This run uses the ASAP7 PDK with modified .lib files. The gates' delay, capacitance and power values were changed, so the results differ from those of the original ASAP7. The other PDK files (.lef, .gds, wire RC) are unchanged.

--- src/rtl/path_delay_meter.sv ---
// path_delay_meter: watches the four inputs and the single output of a path
// network. It timestamps an input transition, counts edges until the output
// responds, and reports the latency, the source pin and a limit check.
//
//   state     | meaning
//   ----------+----------------------------------------------------------
//   S_IDLE    | waiting for an input change; flags spurious output toggles
//   S_MEASURE | counting edges since the start edge until out_obs changes
module path_delay_meter #(
  parameter int CNT_W    = 8,
  parameter int LIMIT_AB = 9,
  parameter int LIMIT_CD = 11,
  parameter int TIMEOUT  = 63
) (
  input  logic             clock,
  input  logic             reset,
  input  logic             enable,
  input  logic             a,
  input  logic             b,
  input  logic             c,
  input  logic             d,
  input  logic             out_obs,
  output logic             busy,
  output logic             valid,
  output logic [CNT_W-1:0] lat,
  output logic [1:0]       src,
  output logic             viol,
  output logic             overlap,
  output logic             tmo,
  output logic             spurious
);

  typedef enum logic {
    S_IDLE    = 1'b0,
    S_MEASURE = 1'b1
  } state_t;

  localparam logic [CNT_W-1:0] LIM_AB_C = CNT_W'(LIMIT_AB);
  localparam logic [CNT_W-1:0] LIM_CD_C = CNT_W'(LIMIT_CD);
  localparam logic [CNT_W-1:0] TMO_C    = CNT_W'(TIMEOUT);

  state_t           state_q, state_d;
  logic [CNT_W-1:0] cnt_q, cnt_d;
  logic [3:0]       prev_in_q;
  logic             prev_out_q;
  logic [1:0]       src_r_q, src_r_d;
  logic             ovl_r_q, ovl_r_d;
  logic [CNT_W-1:0] lat_q, lat_d;
  logic [1:0]       src_q, src_d;
  logic             viol_q, viol_d;
  logic             overlap_q, overlap_d;
  logic             valid_q, valid_d;
  logic             tmo_q, tmo_d;
  logic             spurious_q, spurious_d;

  logic [3:0]       pins;
  logic [3:0]       chg;
  logic             in_chg;
  logic             out_chg;
  logic [CNT_W-1:0] cnt_inc;
  logic [CNT_W-1:0] lim;
  logic [1:0]       first_src;

  // Change detection against last edge's samples; pin a sits in bit 3.
  always_comb begin
    pins    = {a, b, c, d};
    chg     = pins ^ prev_in_q;
    in_chg  = |chg;
    out_chg = out_obs ^ prev_out_q;
    // cnt stays below TIMEOUT in MEASURE, so the increment cannot wrap.
    cnt_inc = cnt_q + 1'b1;
    lim     = src_r_q[1] ? LIM_CD_C : LIM_AB_C;
    if (chg[3])      first_src = 2'd0;
    else if (chg[2]) first_src = 2'd1;
    else if (chg[1]) first_src = 2'd2;
    else             first_src = 2'd3;
  end

  // Next-state and result computation for the IDLE/MEASURE controller.
  always_comb begin
    state_d    = state_q;
    cnt_d      = cnt_q;
    src_r_d    = src_r_q;
    ovl_r_d    = ovl_r_q;
    lat_d      = lat_q;
    src_d      = src_q;
    viol_d     = viol_q;
    overlap_d  = overlap_q;
    valid_d    = 1'b0;
    tmo_d      = 1'b0;
    spurious_d = 1'b0;

    case (state_q)
      S_IDLE: begin
        // An output change on the same edge as an input change is ignored.
        if (enable && in_chg) begin
          state_d = S_MEASURE;
          cnt_d   = '0;
          src_r_d = first_src;
          ovl_r_d = 1'b0;
        end else if (enable && out_chg) begin
          spurious_d = 1'b1;
        end
      end
      S_MEASURE: begin
        if (!enable) begin
          state_d = S_IDLE;
        end else if (out_chg) begin
          lat_d     = cnt_inc;
          src_d     = src_r_q;
          viol_d    = (cnt_inc > lim);
          overlap_d = ovl_r_q | in_chg;
          valid_d   = 1'b1;
          state_d   = S_IDLE;
        end else if (cnt_inc == TMO_C) begin
          lat_d   = TMO_C;
          src_d   = src_r_q;
          tmo_d   = 1'b1;
          state_d = S_IDLE;
        end else begin
          cnt_d = cnt_inc;
          if (in_chg) ovl_r_d = 1'b1;
        end
      end
      default: state_d = S_IDLE;
    endcase
  end

  // State and output registers; pin history reloads even in reset so that
  // releasing reset never produces a phantom change.
  always_ff @(posedge clock) begin
    prev_in_q  <= pins;
    prev_out_q <= out_obs;
    if (reset) begin
      state_q    <= S_IDLE;
      cnt_q      <= '0;
      src_r_q    <= '0;
      ovl_r_q    <= 1'b0;
      lat_q      <= '0;
      src_q      <= '0;
      viol_q     <= 1'b0;
      overlap_q  <= 1'b0;
      valid_q    <= 1'b0;
      tmo_q      <= 1'b0;
      spurious_q <= 1'b0;
    end else begin
      state_q    <= state_d;
      cnt_q      <= cnt_d;
      src_r_q    <= src_r_d;
      ovl_r_q    <= ovl_r_d;
      lat_q      <= lat_d;
      src_q      <= src_d;
      viol_q     <= viol_d;
      overlap_q  <= overlap_d;
      valid_q    <= valid_d;
      tmo_q      <= tmo_d;
      spurious_q <= spurious_d;
    end
  end

  // Outputs come straight from registers.
  always_comb begin
    busy     = (state_q == S_MEASURE);
    valid    = valid_q;
    lat      = lat_q;
    src      = src_q;
    viol     = viol_q;
    overlap  = overlap_q;
    tmo      = tmo_q;
    spurious = spurious_q;
  end

endmodule
--- config.mk ---
export PLATFORM = asap7
export DESIGN_NAME = path_delay_meter
export DESIGN_NICKNAME = d
export VERILOG_FILES = /design/src/rtl/path_delay_meter.sv
export SDC_FILE = /design/constraint.sdc
export NUM_CORES = 1
export LEC_CHECK = 0
export BUFFER_PORTS_ARGS = -buffer_cell BUFx3_ASAP7_75t_R
export CORE_ASPECT_RATIO = 0.6
export CORE_UTILIZATION = 35
export CORNER = TC
export DETAILED_ROUTE_END_ITERATION = 8
export PLACE_DENSITY = 0.64
export SETUP_SLACK_MARGIN = 30.0
export SLEW_MARGIN = 20
export SYNTH_ARGS = -nofsm -noshare
export SYNTH_HDL_FRONTEND = slang
export SYNTH_SLANG_ARGS = --single-unit
export TC_NLDM_LIB_FILES = /design/modified/asap7sc7p5t_AO_RVT_TT_nldm_211120.lib /design/modified/asap7sc7p5t_INVBUF_RVT_TT_nldm_220122.lib /design/modified/asap7sc7p5t_OA_RVT_TT_nldm_211120.lib /design/modified/asap7sc7p5t_SIMPLE_RVT_TT_nldm_211120.lib /design/modified/asap7sc7p5t_SEQ_RVT_TT_nldm_220123.lib
--- constraint.sdc ---
# times in ps, capacitances in fF
create_clock -name clock -period 320 [get_ports clock]
set_clock_uncertainty 20 [all_clocks]
set_input_delay 32 -clock clock [delete_from_list [all_inputs] [get_ports clock]]
set_output_delay 32 -clock clock [all_outputs]
set_load 5 [all_outputs]
--- asap7_excerpts/config.mk ---
# Some lines of asap7/config.mk
# A value set with ?= is a default, which the design's own settings replace.
export DONT_USE_CELLS          = *x1p*_ASAP7* *xp*_ASAP7*
export DONT_USE_CELLS          += SDF* ICG*
export IO_PLACER_H             ?= M4
export IO_PLACER_V             ?= M5
export MIN_ROUTING_LAYER       ?= M2
export MIN_CLK_ROUTING_LAYER   ?= M4
export MAX_ROUTING_LAYER       ?= M7
--- asap7_excerpts/tech.lef ---
# Some lines of asap7/lef/asap7_tech_1x_201209.lef
LAYER M2
  TYPE ROUTING ;
  DIRECTION HORIZONTAL ;
  WIDTH 0.018 ;
  PITCH 0.045 0.036 ;
END M2
LAYER M3
  TYPE ROUTING ;
  DIRECTION VERTICAL ;
  PITCH 0.036 ;
  WIDTH 0.018 ;
END M3
LAYER M4
  TYPE ROUTING ;
  DIRECTION HORIZONTAL ;
  PITCH 0.048 ;
  WIDTH 0.024 ;
END M4
LAYER M5
  TYPE ROUTING ;
  DIRECTION VERTICAL ;
  PITCH 0.048 ;
  WIDTH 0.024 ;
END M5
LAYER M6
  TYPE ROUTING ;
  DIRECTION HORIZONTAL ;
  PITCH 0.064 ;
  WIDTH 0.032 ;
END M6
LAYER M7
  TYPE ROUTING ;
  DIRECTION VERTICAL ;
  PITCH 0.064 ;
  WIDTH 0.032 ;
  TYPE ROUTING ;
  DIRECTION VERTICAL ;
END M7
# Some lines of asap7/lef/asap7sc7p5t_28_R_1x_220121a.lef
SITE asap7sc7p5t
  CLASS CORE ;
  SIZE 0.054 BY 0.270 ;
END asap7sc7p5t
--- asap7_excerpts/setRC.tcl ---
# Some lines of asap7/setRC.tcl
# kohm/um and fF/um, for estimates until the routed wires are extracted.
set_layer_rc -layer M2 -resistance 4.62311E-02 -capacitance 1.84542E-01
set_layer_rc -layer M3 -resistance 3.63251E-02 -capacitance 1.53955E-01
set_layer_rc -layer M4 -resistance 2.03083E-02 -capacitance 1.89434E-01
set_layer_rc -layer M5 -resistance 1.93005E-02 -capacitance 1.71593E-01
set_layer_rc -layer M6 -resistance 1.18619E-02 -capacitance 1.76146E-01
set_layer_rc -layer M7 -resistance 1.25311E-02 -capacitance 1.47030E-01
set_wire_rc -signal -resistance 3.23151E-02 -capacitance 1.73323E-01
set_wire_rc -clock -resistance 5.13971E-02 -capacitance 1.44549E-01
--- asap7_excerpts/modified/cells.lib ---
/* modified .lib (not the original values) */
/* Excerpt of the modified library that the flow read. Cells: for some kinds of gate, the type with
   the most total area after synthesis of the first run. Some cells of the worst setup path after
   synthesis of the first run are included. Delay tables are given for some arcs of that path, cut
   to the rows and columns near its slews and loads. Of an arc's conditions, only those that set its
   delay on the path are kept. The other tables are samples, cut to their first index points. Units
   and nominal conditions, the same in each file, are given once. Everything else is left out. */
/* /design/modified/asap7sc7p5t_AO_RVT_TT_nldm_211120.lib (modified) */
library (asap7sc7p5t_AO_RVT_TT_nldm_211120) {
  delay_model : table_lookup;
  capacitive_load_unit (1,ff);
  leakage_power_unit : "1pW";
  time_unit : "1ps";
  voltage_unit : "1V";
  input_threshold_pct_fall : 50;
  input_threshold_pct_rise : 50;
  nom_voltage : 0.7;
  output_threshold_pct_fall : 50;
  output_threshold_pct_rise : 50;
  slew_lower_threshold_pct_fall : 10;
  slew_lower_threshold_pct_rise : 10;
  slew_upper_threshold_pct_fall : 90;
  slew_upper_threshold_pct_rise : 90;
  lu_table_template (delay_template_7x7_x1) {
    variable_1 : input_net_transition;
    variable_2 : total_output_net_capacitance;
  }
  cell (AOI21x1_ASAP7_75t_R) {
    area : 0.11664;
    leakage_power () {
      value : 73.6362;
    }
    pin (Y) {
      direction : output;
      function : "(!A1 * !B) + (!A2 * !B)";
      timing () {
        related_pin : "A2";
        timing_sense : negative_unate;
        timing_type : combinational;
        cell_rise (delay_template_7x7_x1) {
          index_1 ("5, 10, 20");
          index_2 ("0.36, 0.72, 1.44");
          values ( \
            "5.28976, 6.15204, 7.8495", \
            "6.123, 6.97482, 8.69322", \
            "7.48146, 8.46978, 10.3018" \
          );
        }
      }
    }
    pin (A1) {
      direction : input;
      capacitance : 1.65765;
    }
    pin (A2) {
      direction : input;
      capacitance : 1.4353;
    }
    pin (B) {
      direction : input;
      capacitance : 1.69021;
    }
  }
}
/* /design/modified/asap7sc7p5t_INVBUF_RVT_TT_nldm_220122.lib (modified) */
library (asap7sc7p5t_INVBUF_RVT_TT_nldm_211120) {
  lu_table_template (delay_template_7x7_x1) {
    variable_1 : input_net_transition;
    variable_2 : total_output_net_capacitance;
  }
  power_lut_template (power_template_7x7_x1) {
    variable_1 : input_transition_time;
    variable_2 : total_output_net_capacitance;
  }
  cell (BUFx6f_ASAP7_75t_R) {
    area : 0.1458;
    leakage_power () {
      value : 225.1;
    }
    pin (Y) {
      direction : output;
      function : "A";
      timing () {
        related_pin : "A";
        timing_sense : positive_unate;
        timing_type : combinational;
        cell_fall (delay_template_7x7_x1) {
          index_1 ("10, 20");
          index_2 ("5.76, 11.52, 23.04");
          values ( \
            "15.949, 18.9629, 24.3401", \
            "18.7831, 21.7974, 27.1618" \
          );
        }
      }
    }
    pin (A) {
      direction : input;
      capacitance : 1.27504;
    }
  }
  cell (INVx1_ASAP7_75t_R) {
    area : 0.04374;
    leakage_power () {
      value : 23.0215;
    }
    pin (Y) {
      direction : output;
      function : "!A";
      timing () {
        related_pin : "A";
        timing_sense : negative_unate;
        timing_type : combinational;
        cell_rise (delay_template_7x7_x1) {
          index_1 ("5, 10");
          index_2 ("0.72, 1.44, 2.88");
          values ( \
            "6.69994, 9.54601, 15.1082", \
            "8.43838, 11.2674, 16.7935" \
          );
        }
      }
      internal_power () {
        related_pin : "A";
        rise_power (power_template_7x7_x1) {
          index_1 ("5, 10, 20");
          index_2 ("0.72, 1.44, 2.88");
          values ( \
            "0.0948293, 0.0973105, 0.0989867", \
            "0.0906649, 0.0930056, 0.0937225", \
            "0.0892047, 0.0906844, 0.0936257" \
          );
        }
      }
    }
    pin (A) {
      direction : input;
      capacitance : 0.799707;
    }
  }
}
/* /design/modified/asap7sc7p5t_OA_RVT_TT_nldm_211120.lib (modified) */
library (asap7sc7p5t_OA_RVT_TT_nldm_211120) {
  lu_table_template (delay_template_7x7_x1) {
    variable_1 : input_net_transition;
    variable_2 : total_output_net_capacitance;
  }
  cell (OA211x2_ASAP7_75t_R) {
    area : 0.11664;
    leakage_power () {
      value : 117.25;
    }
    pin (Y) {
      direction : output;
      function : "(A1 * B * C) + (A2 * B * C)";
      timing () {
        related_pin : "A1";
        timing_sense : positive_unate;
        timing_type : combinational;
        cell_rise (delay_template_7x7_x1) {
          index_1 ("5, 10, 20");
          index_2 ("1.44, 2.88");
          values ( \
            "21.0999, 24.4578", \
            "22.23, 25.5921", \
            "24.7124, 28.0624" \
          );
        }
      }
    }
    pin (A1) {
      direction : input;
      capacitance : 0.58571;
    }
    pin (A2) {
      direction : input;
      capacitance : 0.62029;
    }
    pin (B) {
      direction : input;
      capacitance : 0.472574;
    }
    pin (C) {
      direction : input;
      capacitance : 0.485345;
    }
  }
}
/* /design/modified/asap7sc7p5t_SIMPLE_RVT_TT_nldm_211120.lib (modified) */
library (asap7sc7p5t_SIMPLE_RVT_TT_nldm_211120) {
  lu_table_template (delay_template_7x7_x1) {
    variable_1 : input_net_transition;
    variable_2 : total_output_net_capacitance;
  }
  power_lut_template (power_template_7x7_x1) {
    variable_1 : input_transition_time;
    variable_2 : total_output_net_capacitance;
  }
  cell (AND2x2_ASAP7_75t_R) {
    area : 0.08748;
    leakage_power () {
      value : 85.378;
    }
    pin (Y) {
      direction : output;
      function : "(A * B)";
      timing () {
        related_pin : "A";
        timing_sense : positive_unate;
        timing_type : combinational;
        cell_rise (delay_template_7x7_x1) {
          index_1 ("5, 10");
          index_2 ("1.44, 2.88, 5.76");
          values ( \
            "13.5389, 16.0355, 20.373", \
            "14.3828, 16.8719, 21.2261" \
          );
        }
      }
    }
    pin (A) {
      direction : input;
      capacitance : 0.604158;
    }
    pin (B) {
      direction : input;
      capacitance : 0.657902;
    }
  }
  cell (MAJx2_ASAP7_75t_R) {
    area : 0.13122;
    leakage_power () {
      value : 155.346;
    }
    pin (Y) {
      direction : output;
      function : "(A * B) + (A * C) + (B * C)";
      timing () {
        related_pin : "A";
        timing_sense : positive_unate;
        timing_type : combinational;
        cell_rise (delay_template_7x7_x1) {
          index_1 ("5, 10");
          index_2 ("1.44, 2.88, 5.76");
          values ( \
            "15.4826, 18.23, 22.8947", \
            "16.5365, 19.2784, 23.943" \
          );
        }
      }
    }
    pin (A) {
      direction : input;
      capacitance : 0.73507;
    }
    pin (B) {
      direction : input;
      capacitance : 1.38708;
    }
    pin (C) {
      direction : input;
      capacitance : 1.17958;
    }
  }
  cell (NAND2x1_ASAP7_75t_R) {
    area : 0.08748;
    leakage_power () {
      value : 57.4784;
    }
    pin (Y) {
      direction : output;
      function : "(!A) + (!B)";
      timing () {
        related_pin : "A";
        timing_sense : negative_unate;
        timing_type : combinational;
        cell_rise (delay_template_7x7_x1) {
          index_1 ("5, 10, 20");
          index_2 ("0.72, 1.44, 2.88");
          values ( \
            "6.22626, 8.00478, 11.4737", \
            "7.2555, 9.0924, 12.5497", \
            "9.45042, 11.2527, 14.7529" \
          );
        }
      }
    }
    pin (A) {
      direction : input;
      capacitance : 1.21793;
    }
    pin (B) {
      direction : input;
      capacitance : 1.21811;
    }
  }
  cell (NOR2x1_ASAP7_75t_R) {
    area : 0.08748;
    leakage_power () {
      value : 46.7758;
    }
    pin (Y) {
      direction : output;
      function : "(!A * !B)";
      timing () {
        related_pin : "A";
        timing_sense : negative_unate;
        timing_type : combinational;
        cell_rise (delay_template_7x7_x1) {
          index_1 ("5, 10, 20");
          index_2 ("0.72, 1.44");
          values ( \
            "9.8759, 12.8614", \
            "11.4759, 14.4849", \
            "14.0162, 17.3645" \
          );
        }
      }
    }
    pin (A) {
      direction : input;
      capacitance : 1.12152;
    }
    pin (B) {
      direction : input;
      capacitance : 1.13924;
    }
  }
  cell (OR3x1_ASAP7_75t_R) {
    area : 0.08748;
    leakage_power () {
      value : 67.1748;
    }
    pin (Y) {
      direction : output;
      function : "(A) + (B) + (C)";
      timing () {
        related_pin : "C";
        timing_sense : positive_unate;
        timing_type : combinational;
        cell_fall (delay_template_7x7_x1) {
          index_1 ("20, 40");
          index_2 ("0.72, 1.44, 2.88");
          values ( \
            "26.4881, 29.5412, 34.5779", \
            "29.6228, 32.706, 37.7776" \
          );
        }
      }
    }
    pin (A) {
      direction : input;
      capacitance : 0.857688;
    }
    pin (B) {
      direction : input;
      capacitance : 0.80194;
    }
    pin (C) {
      direction : input;
      capacitance : 0.802355;
    }
  }
  cell (OR4x1_ASAP7_75t_R) {
    area : 0.10206;
    pin (Y) {
      direction : output;
      function : "(A) + (B) + (C) + (D)";
      timing () {
        related_pin : "D";
        timing_sense : positive_unate;
        timing_type : combinational;
        cell_fall (delay_template_7x7_x1) {
          index_1 ("5, 10, 20, 40");
          index_2 ("1.44, 2.88, 5.76");
          values ( \
            "34.6331, 40.2421, 49.6334", \
            "35.4814, 41.0896, 50.484", \
            "37.0839, 42.6915, 52.08", \
            "39.9741, 45.5534, 54.939" \
          );
        }
      }
    }
    pin (A) {
      direction : input;
      capacitance : 0.864454;
    }
    pin (B) {
      direction : input;
      capacitance : 0.80019;
    }
    pin (C) {
      direction : input;
      capacitance : 0.794277;
    }
    pin (D) {
      direction : input;
      capacitance : 0.822486;
    }
  }
  cell (XNOR2x1_ASAP7_75t_R) {
    area : 0.17496;
    pin (Y) {
      direction : output;
      function : "(A * B) + (!A * !B)";
      timing () {
        related_pin : "B";
        timing_sense : positive_unate;
        timing_type : combinational;
        when : "A";
        cell_fall (delay_template_7x7_x1) {
          index_1 ("10, 20, 40");
          index_2 ("1.44, 2.88");
          values ( \
            "17.9253, 21.6261", \
            "20.8501, 24.5409", \
            "25.701, 29.4677" \
          );
        }
      }
    }
    pin (A) {
      direction : input;
      capacitance : 1.65632;
    }
    pin (B) {
      direction : input;
      capacitance : 1.65282;
    }
  }
  cell (XNOR2x2_ASAP7_75t_R) {
    area : 0.16038;
    leakage_power () {
      value : 141.922;
    }
    pin (Y) {
      direction : output;
      function : "(A * B) + (!A * !B)";
      internal_power () {
        related_pin : "B";
        when : "!A";
        rise_power (power_template_7x7_x1) {
          index_1 ("5, 10, 20");
          index_2 ("1.44, 2.88");
          values ( \
            "0.416237, 0.4229", \
            "0.412872, 0.419258", \
            "0.407917, 0.414303" \
          );
        }
      }
    }
    pin (A) {
      direction : input;
      capacitance : 1.06019;
    }
    pin (B) {
      direction : input;
      capacitance : 1.02498;
    }
  }
}
/* /design/modified/asap7sc7p5t_SEQ_RVT_TT_nldm_220123.lib (modified) */
library (asap7sc7p5t_SEQ_RVT_TT_nldm_220123) {
  lu_table_template (delay_template_7x7) {
    variable_1 : input_net_transition;
    variable_2 : total_output_net_capacitance;
  }
  power_lut_template (passive_power_template_7x1) {
    variable_1 : input_transition_time;
  }
  cell (DFFHQNx1_ASAP7_75t_R) {
    area : 0.2916;
    leakage_power () {
      value : 170.005;
    }
    pin (QN) {
      direction : output;
      function : "IQN";
      timing () {
        related_pin : "CLK";
        timing_sense : non_unate;
        timing_type : rising_edge;
        cell_fall (delay_template_7x7) {
          index_1 ("5, 10");
          index_2 ("0.72, 1.44, 2.88");
          values ( \
            "31.7776, 35.4404, 41.2614", \
            "32.9947, 36.6565, 42.4782" \
          );
        }
      }
    }
    pin (CLK) {
      direction : input;
      capacitance : 0.669378;
      internal_power () {
        when : "(!D * !QN)";
        fall_power (passive_power_template_7x1) {
          index_1 ("5, 10, 20");
          values ( \
            "0.631221, 0.627446, 0.620957" \
          );
        }
      }
    }
    pin (D) {
      direction : input;
      capacitance : 0.787939;
    }
    ff (IQN,IQNN) {
      clocked_on : "CLK";
      next_state : "!D";
    }
  }
}
The following results are with the modified .lib, not the original.
Word level (Yosys, flattened, before mapping)
Index checks and enable logic that the tools add are counted.
{"block": "totals", "in_bits": 8, "elab_cells": 65, "register_bits": 32}
{"block": "classes", "magnitude_cmp": 1, "bitwise_logic": 5, "eq_ne": 6, "n_reduce_logical": 12, "add_sub_neg": 1, "mux": 27}
{"cell": "8-bit two-way mux", "count": 6}
{"cell": "8-bit case mux with 2 select lines", "count": 1}
{"cell": "1-bit two-way mux", "count": 13}
{"cell": "2-bit two-way mux", "count": 5}
{"cell": "8-bit by 1-bit adder with 8-bit output, second input constant", "count": 1}
{"cell": "8-bit by 6-bit == test with 1-bit output, second input constant", "count": 1}
{"cell": "8-bit by 4-bit greater-than comparator with 1-bit output", "count": 1}
{"cell": "2-bit != test, second input constant", "count": 4}
{"cell": "4-bit OR reduction", "count": 2}
{"cell": "3-bit AND reduction", "count": 2}
{"cell": "3-bit OR reduction", "count": 2}
{"cell": "5-bit AND reduction", "count": 1}
{"cell": "1-bit case mux with 2 select lines", "count": 2}
{"cell": "4-bit AND reduction", "count": 1}
{"cell": "4-bit XOR", "count": 1}
{"cell": "1-bit logical AND", "count": 2}
{"cell": "2-bit by 1-bit != test with 1-bit output, second input constant", "count": 1}
{"cell": "1-bit NOT", "count": 2}
{"cell": "2-bit AND reduction", "count": 1}
{"cell": "2-bit nonzero test", "count": 1}
{"cell": "1-bit OR", "count": 1}
{"cell": "1-bit XOR", "count": 1}

Longest topological paths before layout
Gate-level depths: netlist of the first run.
{"block": "depth", "ltp_word": 7, "mapped_depth": 6, "depth_no_buf": 5}

Least setup slack after synthesis of the first run
OpenSTA, ideal clock, no wires.
{"block": "synth_path", "kind": "register to register", "start": "register cnt_q[0]", "end": "register cnt_q[7]", "path_slack_ps": 90.2, "required_ps": 285.6, "stages_incl_launch_ff": 7, "t_arrival_ps": 195.4, "setup_time_ps": 14.4, "path_cell_list": "DFFHQNx1 BUFx6f OR4x1 OR4x1 XNOR2x1 OR3x1 AOI21x1"}
{"block": "synth_between", "elab_chain_len": 5, "elab_cells_between_ends": 8, "cone_classes": "add/sub: 1; eq/ne: 2; mux: 4; reduce/logical: 1"}
{"element": "from (decl)", "line_no": "43", "text": "logic [CNT_W-1:0] cnt_q, cnt_d;"}
{"element": "from (signal assigned)", "line_no": "148", "text": "cnt_q <= cnt_d;"}
{"element": "8-bit by 1-bit adder with 8-bit output *", "line_no": "71", "text": "cnt_inc = cnt_q + 1'b1;"}
{"element": "parallel branches: the longest is 4 deep, another holds 8-bit by 6-bit == test with 1-bit output"}
Mark *: on every way between the ends. The select of a mux whose other input is x is not followed.
A chain may end at the register's enable or synchronous reset.

Worst setup path in the final report of the first run
{"block": "layout_path", "start": "register cnt_q[1]", "end": "register cnt_q[7]"}
The elaborated chain is that of the path after synthesis.

Use of the excerpt's cells after synthesis of the first run
{"cell_type": "DFFHQNx1", "count": 32, "total_area_um2": 9.331}
{"cell_type": "XNOR2x2", "count": 8, "total_area_um2": 1.283}
{"cell_type": "INVx1", "count": 25, "total_area_um2": 1.094}
{"cell_type": "AOI21x1", "count": 9, "total_area_um2": 1.050}
{"cell_type": "OR3x1", "count": 12, "total_area_um2": 1.050}
{"cell_type": "OA211x2", "count": 5, "total_area_um2": 0.583}
{"cell_type": "NAND2x1", "count": 6, "total_area_um2": 0.525}
{"cell_type": "AND2x2", "count": 5, "total_area_um2": 0.437}
{"cell_type": "BUFx6f", "count": 3, "total_area_um2": 0.437}
{"cell_type": "OR4x1", "count": 4, "total_area_um2": 0.408}
{"cell_type": "XNOR2x1", "count": 2, "total_area_um2": 0.350}
{"cell_type": "NOR2x1", "count": 3, "total_area_um2": 0.262}
{"cell_type": "MAJx2", "count": 1, "total_area_um2": 0.131}
{"cell_type": "types not in the excerpt (19)", "count": 50, "total_area_um2": 5.482}
{"cell_type": "all cells", "count": 165, "total_area_um2": 22.424}

Worst setup path after synthesis of the first run, arc by arc
OpenSTA, ideal clock, no wires.
{"block": "synth_launch", "kind": "register to register", "launch_clock_arrival_ps": 0.0}
{"cell_type": "DFFHQNx1", "pins": "CLK -> QN", "edge_in_out": "rise -> fall", "in_slew_ps": 0.0, "load_fF": 1.28, "arc_delay_ps": 33.4, "out_arrival_ps": 33.4}
{"cell_type": "BUFx6f", "pins": "A -> Y", "edge_in_out": "fall -> fall", "in_slew_ps": 16.5, "load_fF": 6.44, "arc_delay_ps": 18.1, "out_arrival_ps": 51.5}
{"cell_type": "OR4x1", "pins": "D -> Y", "edge_in_out": "fall -> fall", "in_slew_ps": 9.7, "load_fF": 3.67, "arc_delay_ps": 43.6, "out_arrival_ps": 95.1}
{"cell_type": "OR4x1", "pins": "D -> Y", "edge_in_out": "fall -> fall", "in_slew_ps": 28.8, "load_fF": 1.65, "arc_delay_ps": 39.2, "out_arrival_ps": 134.3}
{"cell_type": "XNOR2x1", "pins": "B -> Y", "edge_in_out": "fall -> fall", "in_slew_ps": 17.6, "load_fF": 2.81, "arc_delay_ps": 23.7, "out_arrival_ps": 158.0}
{"cell_type": "OR3x1", "pins": "C -> Y", "edge_in_out": "fall -> fall", "in_slew_ps": 20.4, "load_fF": 1.43, "arc_delay_ps": 29.6, "out_arrival_ps": 187.6}
{"cell_type": "AOI21x1", "pins": "A2 -> Y", "edge_in_out": "fall -> rise", "in_slew_ps": 14.6, "load_fF": 0.79, "arc_delay_ps": 7.8, "out_arrival_ps": 195.4}
{"block": "synth_path_end", "t_arrival_ps": 195.4, "required_ps": 285.6, "path_slack_ps": 90.2}

The following results are with the modified .lib, not the original.
==> impl_metrics.json, run 1 <==
{
  "cts.sinks": 32,
  "die_w_um": 12.3,
  "end_kind": "register",
  "wl_m4_um": 47,
  "worstSetupPathType": "reg2reg",
  "peakVddDrop_mv": 5.26,
  "hold_class": "in2reg",
  "final_max_slew_viol_count": 0,
  "p_sw_share_pct": 30.5,
  "yosysUniqueCellTypes": 32,
  "synth_top_flop_cell": "DFFHQNx1",
  "m3_length_um": 128,
  "grt_max_degree": 20,
  "fmax_mhz": 4040,
  "io_buffers": 23,
  "drive_above_1_share_pct": 43.8,
  "rsz0062_at_grt": "false",
  "clock_latency_ps": 43,
  "grt_pass1_wl_um": 635,
  "hold_viol_final": 0,
  "finalSetupViolations": 0,
  "drt_iter0_drc": 39,
  "dp_hpwl_um": 281,
  "critical_path_arrival_ps": 260,
  "ys_warn_count": 1,
  "async_reset_ff_share_pct": 0,
  "p_clk_share_pct": 29.6,
  "worstPathMaxFanout": 9,
  "r2r-start": "cnt_q[1]",
  "intPower_uw": 176,
  "yosysSeqAreaShare_pct": 41.6,
  "min_period_ps": 247,
  "p_leak_nw": 15.4,
  "cap_violations": 0,
  "period_share_pct": 77.3,
  "wirelength_m2_um": 199,
  "worst_slack_ps": 72.6,
  "drc": 0,
  "tightest_slew_ps": 82.3,
  "synth_area_leaders": "DFFHQNx1 42%, XNOR2x2 5.7%, INVx1 4.9%",
  "track_usage_pct": 5.01,
  "comb_power_share_pct": 16.1,
  "place_congestion": 0.512,
  "max_stage_delay_ps": 63,
  "numCtsBuffers": 5,
  "cp_cell_sequence": "OR4x1, OR4x1, XNOR2x1, OR3x1, AOI21x1",
  "holdWs_ps": 5.32,
  "die-area_um2": 101,
  "core_area_um2": 60.9,
  "finalWirelength_um": 387,
  "place_area_um2": 24.9,
  "path_buf_inv": 0,
  "setup_tns_ps": 0,
  "start_kind": "register",
  "die_h_um": 8.20,
  "fin_area_um2": 26.6,
  "cts_resized": 0,
  "clockRootBuffer": "BUFx2",
  "syn_inst": 165,
  "initial_core_util_pct": 36.8,
  "via_count": 1476,
  "post-place-ws_ps": 74.7,
  "power_density_mw_per_mm2": 9530,
  "p_switching_uw": 77.3,
  "status": "completed",
  "dr.pass1.iters": 2,
  "power.share.sequential_pct": 54.3,
  "cts_setup_buffers": 0,
  "grt_pass1_vias": 1332,
  "cpMaxStageDelayCell": "DFFHQNx1",
  "overflow": 0,
  "io_pins": 24,
  "clk_pin_slew_ps": 30,
  "wl_per_cell_um": 1.57,
  "cts_tree": "done",
  "required_ps": 333,
  "htreeDepth": 2,
  "cts.path.max_buffers": 2,
  "syn-num-nets": 173,
  "viasPerCell": 5.98,
  "syn_area_per_cell_um2": 0.136,
  "startpoint": "cnt_q[1]",
  "antenna_cells": 0,
  "syn-cell-area_um2": 22.4,
  "min-delay-start": "enable",
  "area_growth_syn_to_layout_pct": 18.7,
  "final_nets": 211,
  "row_count": 22,
  "relSlewSlack_pct": 74.3,
  "ys_seq_elements": 32,
  "path_common_cell": "OR4x1",
  "yosys.area.top_type": "DFFHQNx1",
  "crit_family": "simple AND/OR/NAND/NOR gates",
  "ant_nets": 0,
  "synth_top_area_share_pct": 41.6
}
## path summary, 6_finish.rpt
kind / endpoint / slack (ps) / cells past startpoint
worst max-delay path: cnt_q[7] / 73 / 5
worst min-delay path: tmo / 5 / 4
worst max register to register: cnt_q[7] / 73 / 5
worst min register to register: viol / 22 / 1
## through the flow
step | power (mW) | utilization [%] | cells
after floorplan | 0.173 | - | 165
after CTS | 0.256 | 43.7 | 247
final | 0.254 | 43.7 | 247
after global routing | 0.261 | 43.7 | 247
after global placement | 0.181 | 40.8 | 224
after detailed placement | 0.181 | 40.8 | 224
## Yosys cell counts (5+ instances only)
| cell type | n |
|---|---|
| DFFHQNx1 | 32 |
| BUFx2 | 5 |
| AOI21x1 | 9 |
| OA211x2 | 5 |
| INVx1 | 25 |
| XNOR2x2 | 8 |
| NAND2x1 | 6 |
| AND2x2 | 5 |
| AO221x1 | 6 |
| OR3x1 | 12 |
| OR2x2 | 5 |
| INVx2 | 7 |
## per-layer routing
layer  track usage, %  share of wire (%)
M2               14.7                 51
M6                  0                  0
M4               2.58                 12
M3               6.31                 33
M5               1.55                2.8
M7                  0                  0
## registers in the layout, summed over array words and instances, names as in the netlist
| name | flops |
|---|---|
| cnt_q | 8 |
| lat | 8 |
| prev_in_q | 4 |
| src | 2 |
| src_r_q | 2 |
| busy | 1 |
| overlap | 1 |
| ovl_r_q | 1 |
| prev_out_q | 1 |
| spurious | 1 |
| tmo | 1 |
| valid | 1 |
| viol | 1 |
## power by group through the flow
stage	registers [mW]	logic, mW	clock network (mW)
after floorplan	0.143	0.0300	0
after global placement	0.143	0.0374	0
after CTS	0.138	0.0408	0.0773
after detailed placement	0.143	0.0373	0
after global routing	0.138	0.0425	0.0805
final	0.138	0.0408	0.0752
## tightest hold or removal path: cells and delay by family
family	cells	cell delay (ps)
buf+inv	2	21
simple gates	2	26
## area by class of cell
class | count | area, um^2
fillers | 304 | 34.3
inverters | 32 | 1.50
well taps | 44 | 1.28
repair buffers | 40 | 3.27
clock buffers | 6 | 0.481
flip-flops and latches | 32 | 9.33
multi-input cells | 92 | 10.7
clock inverters | 1 | 0.0729
## what timing repair did
item,CTS,global route
setup endpoints to repair,0,0
hold buffers,16,0
hold endpoints to repair,13,0
## logic make-up after synthesis
logic type | after synthesis | synth area share, %
AND/OR/NAND/NOR | 44 | 18.2
buffers and inverters | 41 | 10.8
AO/OA/AOI/OAI | 33 | 18.7
flip-flops | 32 | 41.6
XOR/XNOR | 14 | 10.1
adder cells (fa/ha/maj) | 1 | 0.585
## placed cells by master (no fill, tap or decap), types with 4 or more instances in the layout
cell,synthesis,final
AO221x1,6,6
XOR2x2,4,4
OR2x2,5,5
DFFHQNx1,32,32
BUFx2,5,21
AND2x2,5,5
XNOR2x2,8,8
AOI21x1,9,9
NAND2x1,6,6
BUFx3,0,24
OA211x2,5,5
AO21x1,4,4
OR4x1,4,4
OR3x1,12,12
INVx1,25,25
INVx2,7,7
No activity file was read; power rests on OpenSTA's default activity.
==> run 2: changes to the inputs <==
--- a/config.mk
+++ b/config.mk
@@ -5,12 +5,13 @@
 export SDC_FILE = /design/constraint.sdc
 export NUM_CORES = 1
 export LEC_CHECK = 0
+export ABC_AREA = 1
 export BUFFER_PORTS_ARGS = -buffer_cell BUFx3_ASAP7_75t_R
 export CORE_ASPECT_RATIO = 0.6
 export CORE_UTILIZATION = 35
 export CORNER = TC
 export DETAILED_ROUTE_END_ITERATION = 8
-export PLACE_DENSITY = 0.64
+export PLACE_DENSITY = 0.65
 export SETUP_SLACK_MARGIN = 30.0
 export SLEW_MARGIN = 20
 export SYNTH_ARGS = -nofsm -noshare
==> constraint.sdc (replaced) <==
# times in ps, capacitances in fF
create_clock -name clock -period 220 [get_ports clock]
set_clock_uncertainty 20 [all_clocks]
set_input_delay 22 -clock clock [delete_from_list [all_inputs] [get_ports clock]]
set_output_delay 22 -clock clock [all_outputs]
set_load 5 [all_outputs]
The following results are with the modified .lib, not the original.
==> run 2 against run 1 <==
Net effect: via count increased by 18%; routed wire length increased by 28%; global-route usage increased by 0.63 points; area after synthesis increased by 12%; sequential share of layout area decreased by 8.2 points; final area increased by 31%; clock power increased by 140%; non-clock buffer count increased by 40; critical endpoint is now lat[0].
==> impl_metrics.json, run 2 <==
{
  "p_switching_uw": 131,
  "viasPerCell": 5.53,
  "yosys.area.top_type": "DFFHQNx1",
  "worstHoldPathCells": 4,
  "top_layer_used": "M5",
  "crit_family": "simple AND/OR/NAND/NOR gates",
  "grt_pass1_wl_um": 798,
  "setup_tns_ps": 0,
  "clk_pin_slew_ps": 22,
  "power_density_mw_per_mm2": 13300,
  "post-place-ws_ps": 6.67,
  "synth_compound_area_share_pct": 18.7,
  "dp_hpwl_um": 340,
  "ys_warn_count": 1,
  "drt_iter0_drc": 39,
  "relSlewSlack_pct": 73.7,
  "clock_latency_ps": 46,
  "drc": 0,
  "ys_seq_elements": 32,
  "syn_area_per_cell_um2": 0.137,
  "m3_length_um": 208,
  "area_growth_syn_to_layout_pct": 39.2,
  "synth-xor-area-share_pct": 5.76,
  "finalSetupViolations": 0,
  "p_sw_share_pct": 28.1,
  "die_w_um": 12.9,
  "numCtsBuffers": 5,
  "wirelength_m2_um": 225,
  "hold_viol_final": 0,
  "dr.pass1.iters": 3,
  "cp_cell_sequence": "NOR2x2, BUFx3, AO31x2, NAND2x2, NAND3x2, NAND2x2, AND2x4, OA21x2",
  "io_buffers": 23,
  "core_area_um2": 67.4,
  "p_leak_nw": 21.9,
  "ant_nets": 0,
  "start_kind": "register",
  "final_nets": 277,
  "cpMaxStageDelayCell": "DFFHQNx1",
  "end_kind": "register",
  "cts.sinks": 32,
  "synthTopCellsByCount": "32 x DFFHQNx1, 27 x INVx1, 16 x AOI21x1",
  "path_common_cell": "NAND2x2",
  "synth_comb_area_leader": "simple AND/OR/NAND/NOR gates",
  "syn-cell-area_um2": 25.0,
  "yosysSeqAreaShare_pct": 37.3,
  "final-seq-area_um2": 9.36,
  "synth_area_leaders": "DFFHQNx1 37%, AOI21x1 7.5%, NAND3x1 5.8%",
  "syn-num-nets": 191,
  "die_h_um": 8.55,
  "initial_core_util_pct": 37.2,
  "synthSimpleGateAreaFrac_pct": 30.0,
  "synthAdderAreaFrac_pct": 0,
  "worstPathMaxFanout": 5,
  "power.share.sequential_pct": 43.3,
  "final_cell_mix": "52 x BUFx3, 30 x DFFHQNx1, 26 x INVx1",
  "synth_top_flop_cell": "DFFHQNx1",
  "multi_input_area_um2": 14.1,
  "cts_tree": "done",
  "nFillCells": 338,
  "io_pins": 24,
  "drive_above_1_share_pct": 53.7,
  "rsz0062_at_grt": "true",
  "rr_worst_depth": 8,
  "path_buf_inv": 1,
  "die-area_um2": 111,
  "row_count": 23,
  "min_period_ps": 213,
  "hold_class": "in2reg",
  "status": "completed",
  "wl_per_cell_um": 1.56,
  "final_core_util_pct": 51.7,
  "required_ps": 236,
  "comb_power_share_pct": 17.7,
  "rrSetupSlack_ps": 7,
  "async_reset_ff_share_pct": 0,
  "place_congestion": 0.542,
  "yosysMostFrequentCell": "DFFHQNx1",
  "yosysUniqueCellTypes": 33,
  "max_stage_delay_ps": 49,
  "grt_max_degree": 20,
  "p_clk_share_pct": 39.0,
  "intPower_uw": 334,
  "total_power_uw": 464,
  "final_max_slew_viol_count": 0,
  "syn_inst": 183,
  "finalWirelength_um": 494,
  "antenna_cells": 0,
  "cts.path.max_buffers": 2,
  "layout_commonest_cell": "BUFx3",
  "cap_violations": 0,
  "overflow": 0,
  "htreeDepth": 2,
  "via_count": 1747,
  "wl_m4_um": 47,
  "peakVddDrop_mv": 6.90,
  "period_share_pct": 97.0,
  "critical_path_arrival_ps": 229,
  "track_usage_pct": 5.64,
  "worst_slack_ps": 6.70,
  "worstSetupPathType": "reg2reg",
  "fmax_mhz": 4690,
  "clockRootBuffer": "BUFx4",
  "grt_pass1_vias": 1700,
  "path_depth": 8,
  "synth_top_area_share_pct": 37.3,
  "tightest_slew_ps": 84.2
}
## run 2: changes by cell type in the layout (fill, tap and decap cells not counted), moves of 6 or more
cell | previous run | this run
AO221x1 | 6 | 0
NAND2x2 | 0 | 7
OR3x1 | 12 | 1
AOI21x1 | 9 | 16
XNOR2x2 | 8 | 1
BUFx3 | 24 | 52
NAND2x1 | 6 | 13
AND3x1 | 2 | 8
NAND3x1 | 0 | 9
## run 2: metal layers
metal,vias up,GRT usage [%]
M3,69,9.71
M4,15,2.47
M5,0,1.30
M6,0,0
M2,904,14.2
M7,-,0
M1,759,-
## run 2: final timing paths
path	start	to
setup reg to reg	cnt_q[4]	lat[0]
hold / removal	d	prev_in_q[0]
hold reg to reg	lat[5]	lat[5]
setup / recovery	cnt_q[4]	lat[0]
## run 2: logic make-up (layout without fill, tap and decap cells)
kind of cell / count (synthesis) / count (layout)
and+or+nand+nor: 65 / 65
AOI/OAI and AO/OA: 39 / 40
buffers and inverters: 38 / 124
DFF: 32 / 32
xor gates and xnor gates: 9 / 9
## run 2: timing repair
action,4_1_cts,5_1_grt
setup buffers,16,10
resized for setup,5,3
gates cloned,2,0
pin swaps,27,18
setup endpoints to repair,23,24
hold buffers,22,0
endpoints found under the hold margin,13,0
## run 2: power by group through the flow
stage | registers (mW) | clock network (mW) | logic [mW]
2_1_floorplan | 0.207 | 0 | 0.0533
3_3_place_gp | 0.208 | 0 | 0.0652
3_5_place_dp | 0.208 | 0 | 0.0653
4_1_cts | 0.201 | 0.183 | 0.0810
5_1_grt | 0.201 | 0.187 | 0.0853
6_report | 0.201 | 0.181 | 0.0820
## run 2: layout make-up
type,count,area share [%]
multi-input cells,114,40.5
flip-flops and latches,32,26.9
repair buffers,80,20.1
inverters,35,5.23
well taps,46,3.85
clock buffers,7,3.05
clock inverters,1,0.209
repair inverters,1,0.209
## run 2: worst register-to-register path: stages (launching register included)
cell	delay, ps
DFFHQNx1	49
NOR2x2	22
BUFx3	19
AO31x2	14
NAND2x2	11
NAND3x2	13
NAND2x2	17
AND2x4	20
OA21x2	18
## run 2: per-stage QoR
stage | area [um^2] | instances | hold slack, ps
2_1_floorplan | 25.2 | 183 | -5.42
3_3_place_gp | 29.1 | 258 | 7.70
3_5_place_dp | 29.1 | 258 | 7.74
4_1_cts | 33.9 | 306 | 0.597
5_1_grt | 34.9 | 316 | 0.698
6_report | 34.9 | 316 | 1.05
